`src/rtl/cmos_cell_driver_if.sv`:
```
// Request/response bundle between a controller and the CMOS cell stimulus driver.
// The sweep result is named truth_table because "table" is a reserved word.
interface cmos_cell_driver_if;
    logic        start;
    logic        mode;
    logic [3:0]  vec_in;
    logic        ready;
    logic        result;
    logic        result_valid;
    logic [15:0] truth_table;
    logic        done;

    modport master (
        output start, mode, vec_in,
        input  ready, result, result_valid, truth_table, done
    );

    modport slave (
        input  start, mode, vec_in,
        output ready, result, result_valid, truth_table, done
    );
endinterface

```
`src/rtl/cmos_cell_driver.sv`:
```
// Stimulus driver for a 4-input CMOS cell: drives complementary rails from one register,
// waits SETTLE_CYC cycles, then samples the cell output (single vector or 16-vector sweep).
module cmos_cell_driver #(
    parameter int unsigned SETTLE_CYC = 2
) (
    input  logic                      clk,
    input  logic                      rst_n,
    cmos_cell_driver_if.slave         bus,
    output logic                      a,
    output logic                      b,
    output logic                      c,
    output logic                      d,
    output logic                      not_a,
    output logic                      not_b,
    output logic                      not_c,
    output logic                      not_d,
    input  logic                      cell_out
);

    typedef enum logic [1:0] {IDLE = 2'd0, SETTLE = 2'd1, SAMPLE = 2'd2} state_t;

    localparam logic [3:0] LAST_CNT = 4'(SETTLE_CYC - 1);

    state_t      state_q, state_d;
    logic [3:0]  drv_q, drv_d;
    logic [3:0]  cnt_q, cnt_d;
    logic [3:0]  idx_q, idx_d;
    logic        mode_q, mode_d;
    logic        result_q, result_d;
    logic [15:0] table_q, table_d;
    logic        rv_q, rv_d;
    logic        done_q, done_d;
    logic        ready;

    always_ff @(posedge clk or negedge rst_n) begin
        if (!rst_n) begin
            state_q  <= IDLE;
            drv_q    <= 4'h0;
            cnt_q    <= 4'h0;
            idx_q    <= 4'h0;
            mode_q   <= 1'b0;
            result_q <= 1'b0;
            table_q  <= 16'h0000;
            rv_q     <= 1'b0;
            done_q   <= 1'b0;
        end else begin
            state_q  <= state_d;
            drv_q    <= drv_d;
            cnt_q    <= cnt_d;
            idx_q    <= idx_d;
            mode_q   <= mode_d;
            result_q <= result_d;
            table_q  <= table_d;
            rv_q     <= rv_d;
            done_q   <= done_d;
        end
    end

    always_comb begin
        state_d  = state_q;
        drv_d    = drv_q;
        cnt_d    = cnt_q;
        idx_d    = idx_q;
        mode_d   = mode_q;
        result_d = result_q;
        table_d  = table_q;
        rv_d     = 1'b0;
        done_d   = 1'b0;
        unique case (state_q)
            IDLE: begin
                if (bus.start) begin
                    mode_d  = bus.mode;
                    drv_d   = bus.mode ? 4'h0 : bus.vec_in;
                    idx_d   = 4'h0;
                    cnt_d   = 4'h0;
                    state_d = SETTLE;
                end
            end
            SETTLE: begin
                cnt_d = cnt_q + 4'd1;
                if (cnt_q == LAST_CNT) state_d = SAMPLE;
            end
            SAMPLE: begin
                if (!mode_q) begin
                    result_d = cell_out;
                    rv_d     = 1'b1;
                    state_d  = IDLE;
                end else begin
                    table_d[idx_q] = cell_out;
                    // Last vector keeps its rails; the next vector otherwise starts a fresh settle.
                    if (idx_q == 4'hF) begin
                        done_d  = 1'b1;
                        state_d = IDLE;
                    end else begin
                        idx_d   = idx_q + 4'd1;
                        drv_d   = idx_q + 4'd1;
                        cnt_d   = 4'h0;
                        state_d = SETTLE;
                    end
                end
            end
            default: state_d = IDLE;
        endcase
    end

    // Both rails derive from drv_q alone, so they can never agree, even in reset.
    always_comb begin
        ready = (state_q == IDLE);
        {a, b, c, d} = drv_q;
        {not_a, not_b, not_c, not_d} = ~drv_q;
    end

    assign bus.ready        = ready;
    assign bus.result       = result_q;
    assign bus.result_valid = rv_q;
    assign bus.truth_table  = table_q;
    assign bus.done         = done_q;

endmodule
```
`src/flat_wrapper.sv`:
```
// flat-port wrapper written by rule: the top's interface ports become plain ports
module cmos_cell_driver_flat 
#(
    parameter int unsigned SETTLE_CYC = 2
)
  (clk, rst_n, a, b, c, d, not_a, not_b, not_c, not_d, cell_out, bus_start, bus_mode, bus_vec_in, bus_ready, bus_result, bus_result_valid, bus_truth_table, bus_done);
  cmos_cell_driver_if bus_i ();
  input  logic clk;
  input  logic rst_n;
  output logic a;
  output logic b;
  output logic c;
  output logic d;
  output logic not_a;
  output logic not_b;
  output logic not_c;
  output logic not_d;
  input  logic cell_out;
  input wire logic [$bits(bus_i.start)-1:0] bus_start;
  input wire logic [$bits(bus_i.mode)-1:0] bus_mode;
  input wire logic [$bits(bus_i.vec_in)-1:0] bus_vec_in;
  output wire logic [$bits(bus_i.ready)-1:0] bus_ready;
  output wire logic [$bits(bus_i.result)-1:0] bus_result;
  output wire logic [$bits(bus_i.result_valid)-1:0] bus_result_valid;
  output wire logic [$bits(bus_i.truth_table)-1:0] bus_truth_table;
  output wire logic [$bits(bus_i.done)-1:0] bus_done;
  assign bus_i.start = bus_start;
  assign bus_i.mode = bus_mode;
  assign bus_i.vec_in = bus_vec_in;
  assign bus_ready = bus_i.ready;
  assign bus_result = bus_i.result;
  assign bus_result_valid = bus_i.result_valid;
  assign bus_truth_table = bus_i.truth_table;
  assign bus_done = bus_i.done;
  cmos_cell_driver #(.SETTLE_CYC(SETTLE_CYC)) u_core (.clk(clk), .rst_n(rst_n), .bus(bus_i), .a(a), .b(b), .c(c), .d(d), .not_a(not_a), .not_b(not_b), .not_c(not_c), .not_d(not_d), .cell_out(cell_out));
endmodule
```
`config.mk`:
```
export PLATFORM = ihp-sg13g2
export DESIGN_NAME = cmos_cell_driver_flat
export DESIGN_NICKNAME = d
export VERILOG_FILES = /design/src/rtl/cmos_cell_driver_if.sv /design/src/rtl/cmos_cell_driver.sv /design/src/flat_wrapper.sv
export SDC_FILE = /design/constraint.sdc
export NUM_CORES = 1
export LEC_CHECK = 0
export BUFFER_PORTS_ARGS = -buffer_cell sg13g2_buf_2
export CAP_MARGIN = 20
export CELL_PAD_IN_SITES_DETAIL_PLACEMENT = 0
export CELL_PAD_IN_SITES_GLOBAL_PLACEMENT = 1
export CORE_ASPECT_RATIO = 1.4
export CORE_MARGIN = 20
export CORE_UTILIZATION = 42
export CTS_CLUSTER_SIZE = 8
export DETAILED_ROUTE_END_ITERATION = 10
export PLACE_DENSITY = 0.87
export SYNTH_ARGS = -nofsm -noshare
export SYNTH_HDL_FRONTEND = slang
export SYNTH_SLANG_ARGS = --single-unit
export TNS_END_PERCENT = 20
```
`constraint.sdc`:
```
create_clock -name clk -period 2.9 [get_ports clk]
set_input_delay 0.145 -clock clk [delete_from_list [all_inputs] [get_ports clk]]
set_output_delay 0.145 -clock clk [all_outputs]
set_load 0.02 [all_outputs]
```
==> flow_summary.toml, run 1 <==
[drt]
wl_um = 5226
vias = 1177
ant_nets = 0
routed_via_density = 5.741
dr_wl_metal3_um = 1922
drt_first_pass_iters = 4
wl_metal2_um = 3206
wl_metal4_um = 97
drtIter0Drc = 55
routedWlPerCell_um = 25.49
drc = 0

[clock_network]
clockBufferDepth = 2
h-tree-depth = 3
cts_tree = "done"
clock_latency_ps = 220
cts_setup_buffers = 0
cts_resized = 0
clk_pin_slew_ps = 40
numCtsBuffers = 9
cts.sinks = 34
ctsHoldBuffers = 0
ctsRootBufferMaster = "buf_4"

[die]
die_x_um = 110.7
core_um2 = 6668
initial_core_util = 0.4411
taps = 0
die_h_um = 139.0
die_area_um2 = 15390
fp-row-count = 25
io_pins = 37

[placed_design]
placedInstanceArea_um2 = 3262
port_buffers = 36
routabilityCongestion = 0.4984
place_inst = 190
dpl.hpwl_um = 4172

[power]
p_int_mw = 1.032
p_clk_frac = 0.168
share_comb_of_total_power = 0.243
power-per-cell-area_nw_per_um2 = 403.5
p_sw_uw = 349.7
power.leakage_nw = 219.9
ir_worst_vdd_v = 0.002905
swShare = 0.2530
seqPwrFrac = 0.589

[critical_path]
crit_required_ps = 3010
r2r-end = "u_core.idx_q[1]"
cp_slowest_cell = "a221oi_1"
end_kind = "flop"
r2r-start = "u_core.state_q[1]"
cpLargestDelayFamily = "compound AO/OA/AOI/OAI gates"
max_stage_delay_ps = 320
path_buf_inv = 2
ff2ff_path_depth = 6
crit_path_cell_trace = "buf_1 -> nand2b_1 -> a221oi_1 -> buf_1 -> nand2b_1 -> a21o_1"
worst-setup-path-type = "reg2reg"
r2r_setup_slack_ps = 1570
crit_fanout = 8
crit_path_start_kind = "flop"
crit_arrival_ps = 1440

[yosys]
syn-num-nets = 157
synth_area_leader_cell = "dfrbpq_1"
synthTopCellsByArea = "dfrbpq_1 57%, mux2_1 13%, nor2_1 4.2%"
yosysWarnings = 1
synth_top_area_frac = 0.5663
avgSynthCellArea_um2 = 19.87
synth_flop_cell = "dfrbpq_1"
syn_inst = 148
ys_ff_latch = 34
synth_seq_area_share = 0.5663
syn_area_um2 = 2941
ys_types = 25

[final_layout]
areaGrowthSynthToFinish_pct = 16.47
fin_nets = 210
antennaDiodeCount = 0
final_area_um2 = 3426
fillCellCount = 382
finalNonFillerCells = 205
final_layout_size_suffix_gt1_frac = 0.2341

[timing]
relSlewSlack = 0.8616
hold_viol = 0
fin_skew_ps = 6.973
maxSlewViolCount = 0
drv_fanout = 0
fin_crit_ps = 1330
period_share = 0.4586
final.setup.tns_ps = 0
rsz0062_at_grt = "no"
worst-slew-pin-transition_ps = 347.1
final-setup-viol-count = 0
max_freq_mhz = 751.9

[global_routing]
grt_max_degree = 9
grt_pass1_vias = 1217
grt_pass1_wl_um = 8136
grt_overflow_total = 0
track_usage = 0.04955
antenna_found_initial = 0

[hold_path]
hold_path_class = "in2async"

[status]
status = "completed"

[flow_run]
cap_viol_max_count = 0
==> sequential cells by signal (all words and copies together) (netlist names) <==
name / flops
u_core.drv_q: 4
u_core.bus.result: 1
u_core.state_q: 2
u_core.bus.result_valid: 1
u_core.bus.done: 1
u_core.mode_q: 1
u_core.cnt_q: 4
u_core.idx_q: 4
u_core.bus.truth_table: 16
==> synth_stat cells (all sizes together) (3+ instances only) <==
master   n
dfrbpq  34
nor2b    6
and3     4
nand2b  11
inv      7
nor2    17
nor3     5
nand2    6
mux2    22
nand3    3
a21oi    3
o21ai   11
buf      6
==> power groups by stage <==
| stage | sequential (mW) | clock (mW) | combinational (mW) |
|---|---|---|---|
| 4_1_cts | 0.815 | 0.237 | 0.340 |
| 5_1_grt | 0.826 | 0.252 | 0.369 |
| 3_5_place_dp | 0.822 | 0 | 0.339 |
| 3_3_place_gp | 0.819 | 0 | 0.328 |
| 6_report | 0.815 | 0.232 | 0.336 |
| 2_1_floorplan | 0.832 | 0 | 0.239 |
==> layer usage <==
metal	up-vias	GRT usage	part of all wire
Metal1	647	-	-
Metal5	-	0	0
Metal3	18	0.06386	0.37
Metal4	0	0	0.019
Metal2	512	0.1449	0.61
==> worst reg2reg max path, stage delays in order (launching register included) <==
cell and delay, ps:
dfrbpq_1 210, buf_1 130, nand2b_1 100, a221oi_1 320
buf_1 250, nand2b_1 100, a21o_1 120
==> worst max path at each step <==
stage / end / depth (start not counted) / startpoint / slack, ps
2_1_floorplan: u_core.drv_q[3] / 5 / u_core.idx_q[0] / 1860
3_3_place_gp: u_core.idx_q[1] / 6 / u_core.state_q[1] / 1660
3_5_place_dp: u_core.idx_q[1] / 6 / u_core.state_q[1] / 1610
4_1_cts: u_core.idx_q[1] / 6 / u_core.state_q[1] / 1580
5_1_grt: u_core.idx_q[1] / 6 / u_core.state_q[1] / 1480
6_report: u_core.idx_q[1] / 6 / u_core.state_q[1] / 1570
==> area by class of cell <==
type	count	area, µm²	share of cell area
clock buffer	9	130.6	0.03814
clock inverter	6	32.66	0.009534
inverter	7	38.10	0.01112
multi-input combinational	101	1145	0.3342
sequential	34	1666	0.4862
timing repair buffer	48	413.7	0.1208
==> cell families (layout without fill, tap and decap cells) <==
| kind of cell | after synthesis | count (layout) | synth area share |
|---|---|---|---|
| simple gates | 59 | 59 | 0.1814 |
| buf+inv | 13 | 70 | 0.04442 |
| flops | 34 | 34 | 0.5663 |
| xor+xnor | 2 | 2 | 0.009870 |
| mux | 22 | 22 | 0.1363 |
| compound gates | 18 | 18 | 0.06169 |
==> through the flow <==
stage                     hold slack (ps)  total power, mW    util  setup slack [ps]
after floorplan                     242.0            1.070       -              1863
after global placement              303.2            1.147  0.4893              1662
after detailed placement            309.4            1.161  0.4893              1609
after CTS                           113.2            1.392  0.5137              1583
after global routing                108.4            1.447  0.5137              1485
final                               119.3            1.382  0.5137              1570
==> cells in the final DEF, fill, tap and decap left out <==
cell / Yosys / layout
inv_1: 7 / 13
dfrbpq_1: 34 / 34
xnor2_1: 1 / 1
nor3_1: 5 / 5
nor2_1: 17 / 17
o21ai_1: 11 / 11
and4_2: 1 / 1
mux2_2: 1 / 1
nor2b_2: 1 / 1
a21oi_1: 3 / 3
a221oi_1: 2 / 2
nand4_1: 2 / 2
mux2_1: 21 / 21
and3_1: 4 / 4
nand3b_1: 2 / 2
nand2b_1: 11 / 11
buf_4: 0 / 9
xor2_1: 1 / 1
or3_1: 1 / 1
nand3_1: 3 / 3
buf_2: 0 / 36
nand2_1: 6 / 6
and2_1: 1 / 1
a21o_1: 2 / 2
nor2b_1: 5 / 5
buf_1: 3 / 12
(Power assumes the default switching activity.)
==> inputs of run 2 (changes only) <==
--- a/config.mk
+++ b/config.mk
@@ -5,6 +5,7 @@
 export SDC_FILE = /design/constraint.sdc
 export NUM_CORES = 1
 export LEC_CHECK = 0
+export ABC_AREA = 1
 export BUFFER_PORTS_ARGS = -buffer_cell sg13g2_buf_2
 export CAP_MARGIN = 20
 export CELL_PAD_IN_SITES_DETAIL_PLACEMENT = 0
@@ -14,7 +15,7 @@
 export CORE_UTILIZATION = 42
 export CTS_CLUSTER_SIZE = 8
 export DETAILED_ROUTE_END_ITERATION = 10
-export PLACE_DENSITY = 0.87
+export PLACE_DENSITY = 0.91
 export SYNTH_ARGS = -nofsm -noshare
 export SYNTH_HDL_FRONTEND = slang
 export SYNTH_SLANG_ARGS = --single-unit
==> constraint.sdc (replaced) <==
create_clock -name clk -period 1.4 [get_ports clk]
set_input_delay 0.07 -clock clk [delete_from_list [all_inputs] [get_ports clk]]
set_output_delay 0.07 -clock clk [all_outputs]
set_load 0.02 [all_outputs]
==> flow_summary.toml, run 2 <==
[power]
p_int_mw = 1.996
p_clk_frac = 0.174
power.leakage_nw = 209.2
seqPwrFrac = 0.596
ir_worst_vdd_v = 0.01176
swShare = 0.2665
power-per-cell-area_nw_per_um2 = 785.6
share_comb_of_total_power = 0.230
p_sw_uw = 725.2

[drt]
wl_metal4_um = 77
drt_first_pass_iters = 4
ant_nets = 0
wl_metal2_um = 3043
drc = 0
routedWlPerCell_um = 20.44
wl_um = 5171
dr_wl_metal3_um = 2050
routed_via_density = 5.407
vias = 1368
drtIter0Drc = 50

[critical_path]
worst-setup-path-type = "reg2reg"
cp_slowest_cell = "dfrbpq_1"
cpLargestDelayFamily = "simple AND/OR/NAND/NOR gates"
end_kind = "flop"
r2r_setup_slack_ps = 290
crit_top_cell = "nand2_1"
path_buf_inv = 3
crit_arrival_ps = 1220
crit_path_start_kind = "flop"
max_stage_delay_ps = 220
crit_fanout = 8
crit_required_ps = 1510
crit_path_cell_trace = "inv_4 -> nor2_2 -> nand2_2 -> nand2_1 -> nand2_2 -> buf_1 -> inv_1 -> nand2_1 -> nand2_1"

[final_layout]
utilization = 0.5230
final_layout_size_suffix_gt1_frac = 0.2055
largest_reg_flops = 16
layout_common_cells = "74 x nand2_1, 36 x buf_2, 34 x dfrbpq_1, 25 x inv_1, 23 x nand3_1"
areaGrowthSynthToFinish_pct = 18.20
antennaDiodeCount = 0
multi_input_area_um2 = 1121
regArea_um2 = 1666
fillCellCount = 409
final_common_cell = "nand2_1"
finalNonFillerCells = 253
fin_nets = 258

[die]
die_area_um2 = 15350
die_h_um = 138.8
core_um2 = 6623
initial_core_util = 0.4425
fp-row-count = 25
taps = 0
die_x_um = 110.6
io_pins = 37

[clock_network]
clock_latency_ps = 220
h-tree-depth = 3
numCtsBuffers = 9
clk_pin_slew_ps = 40
cts_resized = 0
cts.sinks = 34
ctsHoldBuffers = 0
cts_tree = "done"
ctsRootBufferMaster = "buf_4"
cts_setup_buffers = 0
clockBufferDepth = 2

[yosys]
synth_comb_area_leader = "simple AND/OR/NAND/NOR gates"
synth_area_leader_cell = "dfrbpq_1"
ys_types = 17
yosysMostFrequentCell = "nand2_1"
syn-num-nets = 204
avgSynthCellArea_um2 = 15.03
synth_compound_area_frac = 0.06192
syn_inst = 195
synth_seq_area_share = 0.5684
synth_flop_cell = "dfrbpq_1"
synth_xor_area_frac = 0
yosysWarnings = 1
synth.area.mux_share = 0
synthTopCellsByArea = "dfrbpq_1 57%, nand2_1 18%, nand3_1 7.1%"
synth_simple_gate_area_frac = 0.3207
synth_top_area_frac = 0.5684
syn_area_um2 = 2930
synthTopCellsByCount = "74 x nand2_1, 34 x dfrbpq_1, 23 x nand3_1"
ys_ff_latch = 34

[timing]
relSlewSlack = 0.8954
final-setup-viol-count = 0
hold_viol = 0
maxSlewViolCount = 0
worst-slew-pin-transition_ps = 262.4
fin_crit_ps = 1111
period_share = 0.7933
hold_ws_ps = 43.89
final.setup.tns_ps = 0
drv_fanout = 0
setup_slack_ps = 289.4
max_freq_mhz = 900.5
fin_skew_ps = 4.214
rsz0062_at_grt = "no"

[placed_design]
place_inst = 238
port_buffers = 36
dp_slack_ps = 309.8
dpl.hpwl_um = 4103
routabilityCongestion = 0.5078

[global_routing]
grt_max_degree = 9
grt_pass1_vias = 1287
antenna_found_initial = 0
grt_pass1_wl_um = 8172
grt_overflow_total = 0
track_usage = 0.04949

[hold_path]
hold_path_class = "in2reg"

[flow_run]
cap_viol_max_count = 0

[status]
status = "completed"
[run 2: metal layers]
metal | GRT usage | up-vias | share of wire
Metal2 | 0.1431 | 589 | 0.59
Metal5 | 0 | - | 0
Metal1 | - | 758 | -
Metal3 | 0.06503 | 21 | 0.40
Metal4 | 0 | 0 | 0.015
[run 2: kinds of logic (layout without fill, tap and decap cells)]
logic type | after synthesis | in the layout
AND/OR/NAND/NOR | 118 | 118
flip-flops | 34 | 34
buffers and inverters | 23 | 81
AO/OA/AOI/OAI | 20 | 20
[run 2: worst paths after layout]
check                                            end  depth (start not counted)                       from
max                                  u_core.drv_q[2]                          9          u_core.state_q[1]
min                        u_core.bus.truth_table[7]                          3                   cell_out
max reg2reg                          u_core.drv_q[2]                          9          u_core.state_q[1]
min reg2reg                u_core.bus.truth_table[3]                          2  u_core.bus.truth_table[3]
max in group asynchronous            u_core.bus.done                          3                      rst_n
min in group asynchronous              u_core.mode_q                          1                      rst_n
[run 2: final cells by class]
class,instances,area share
multi-input cells,138,0.3237
clock inverters,6,0.009429
repair buffers,45,0.1131
flip-flops and latches,34,0.4809
inverters,21,0.03510
clock buffers,9,0.03772
[run 2: per-stage QoR]
stage / instance area (µm²) / total power [mW]
2_1_floorplan: 2930 / 2.029
4_1_cts: 3464 / 2.753
6_report: 3464 / 2.721
3_3_place_gp: 3300 / 2.264
5_1_grt: 3464 / 2.872
3_5_place_dp: 3300 / 2.275
[run 2: power by group through the flow]
stage          registers, mW  clock network, mW  logic, mW
2_1_floorplan           1.67                  0      0.357
3_5_place_dp            1.64                  0      0.635
3_3_place_gp            1.64                  0      0.628
4_1_cts                 1.63              0.489      0.638
6_report                1.62              0.472      0.626
5_1_grt                 1.64              0.530      0.703
[run 2: worst reg2reg max path, delay by kind of cell (launching register included)]
kind / cells / stage delay [ps]
and+or+nand+nor: 6 / 530
buffers and inverters: 3 / 250
DFF: 1 / 220
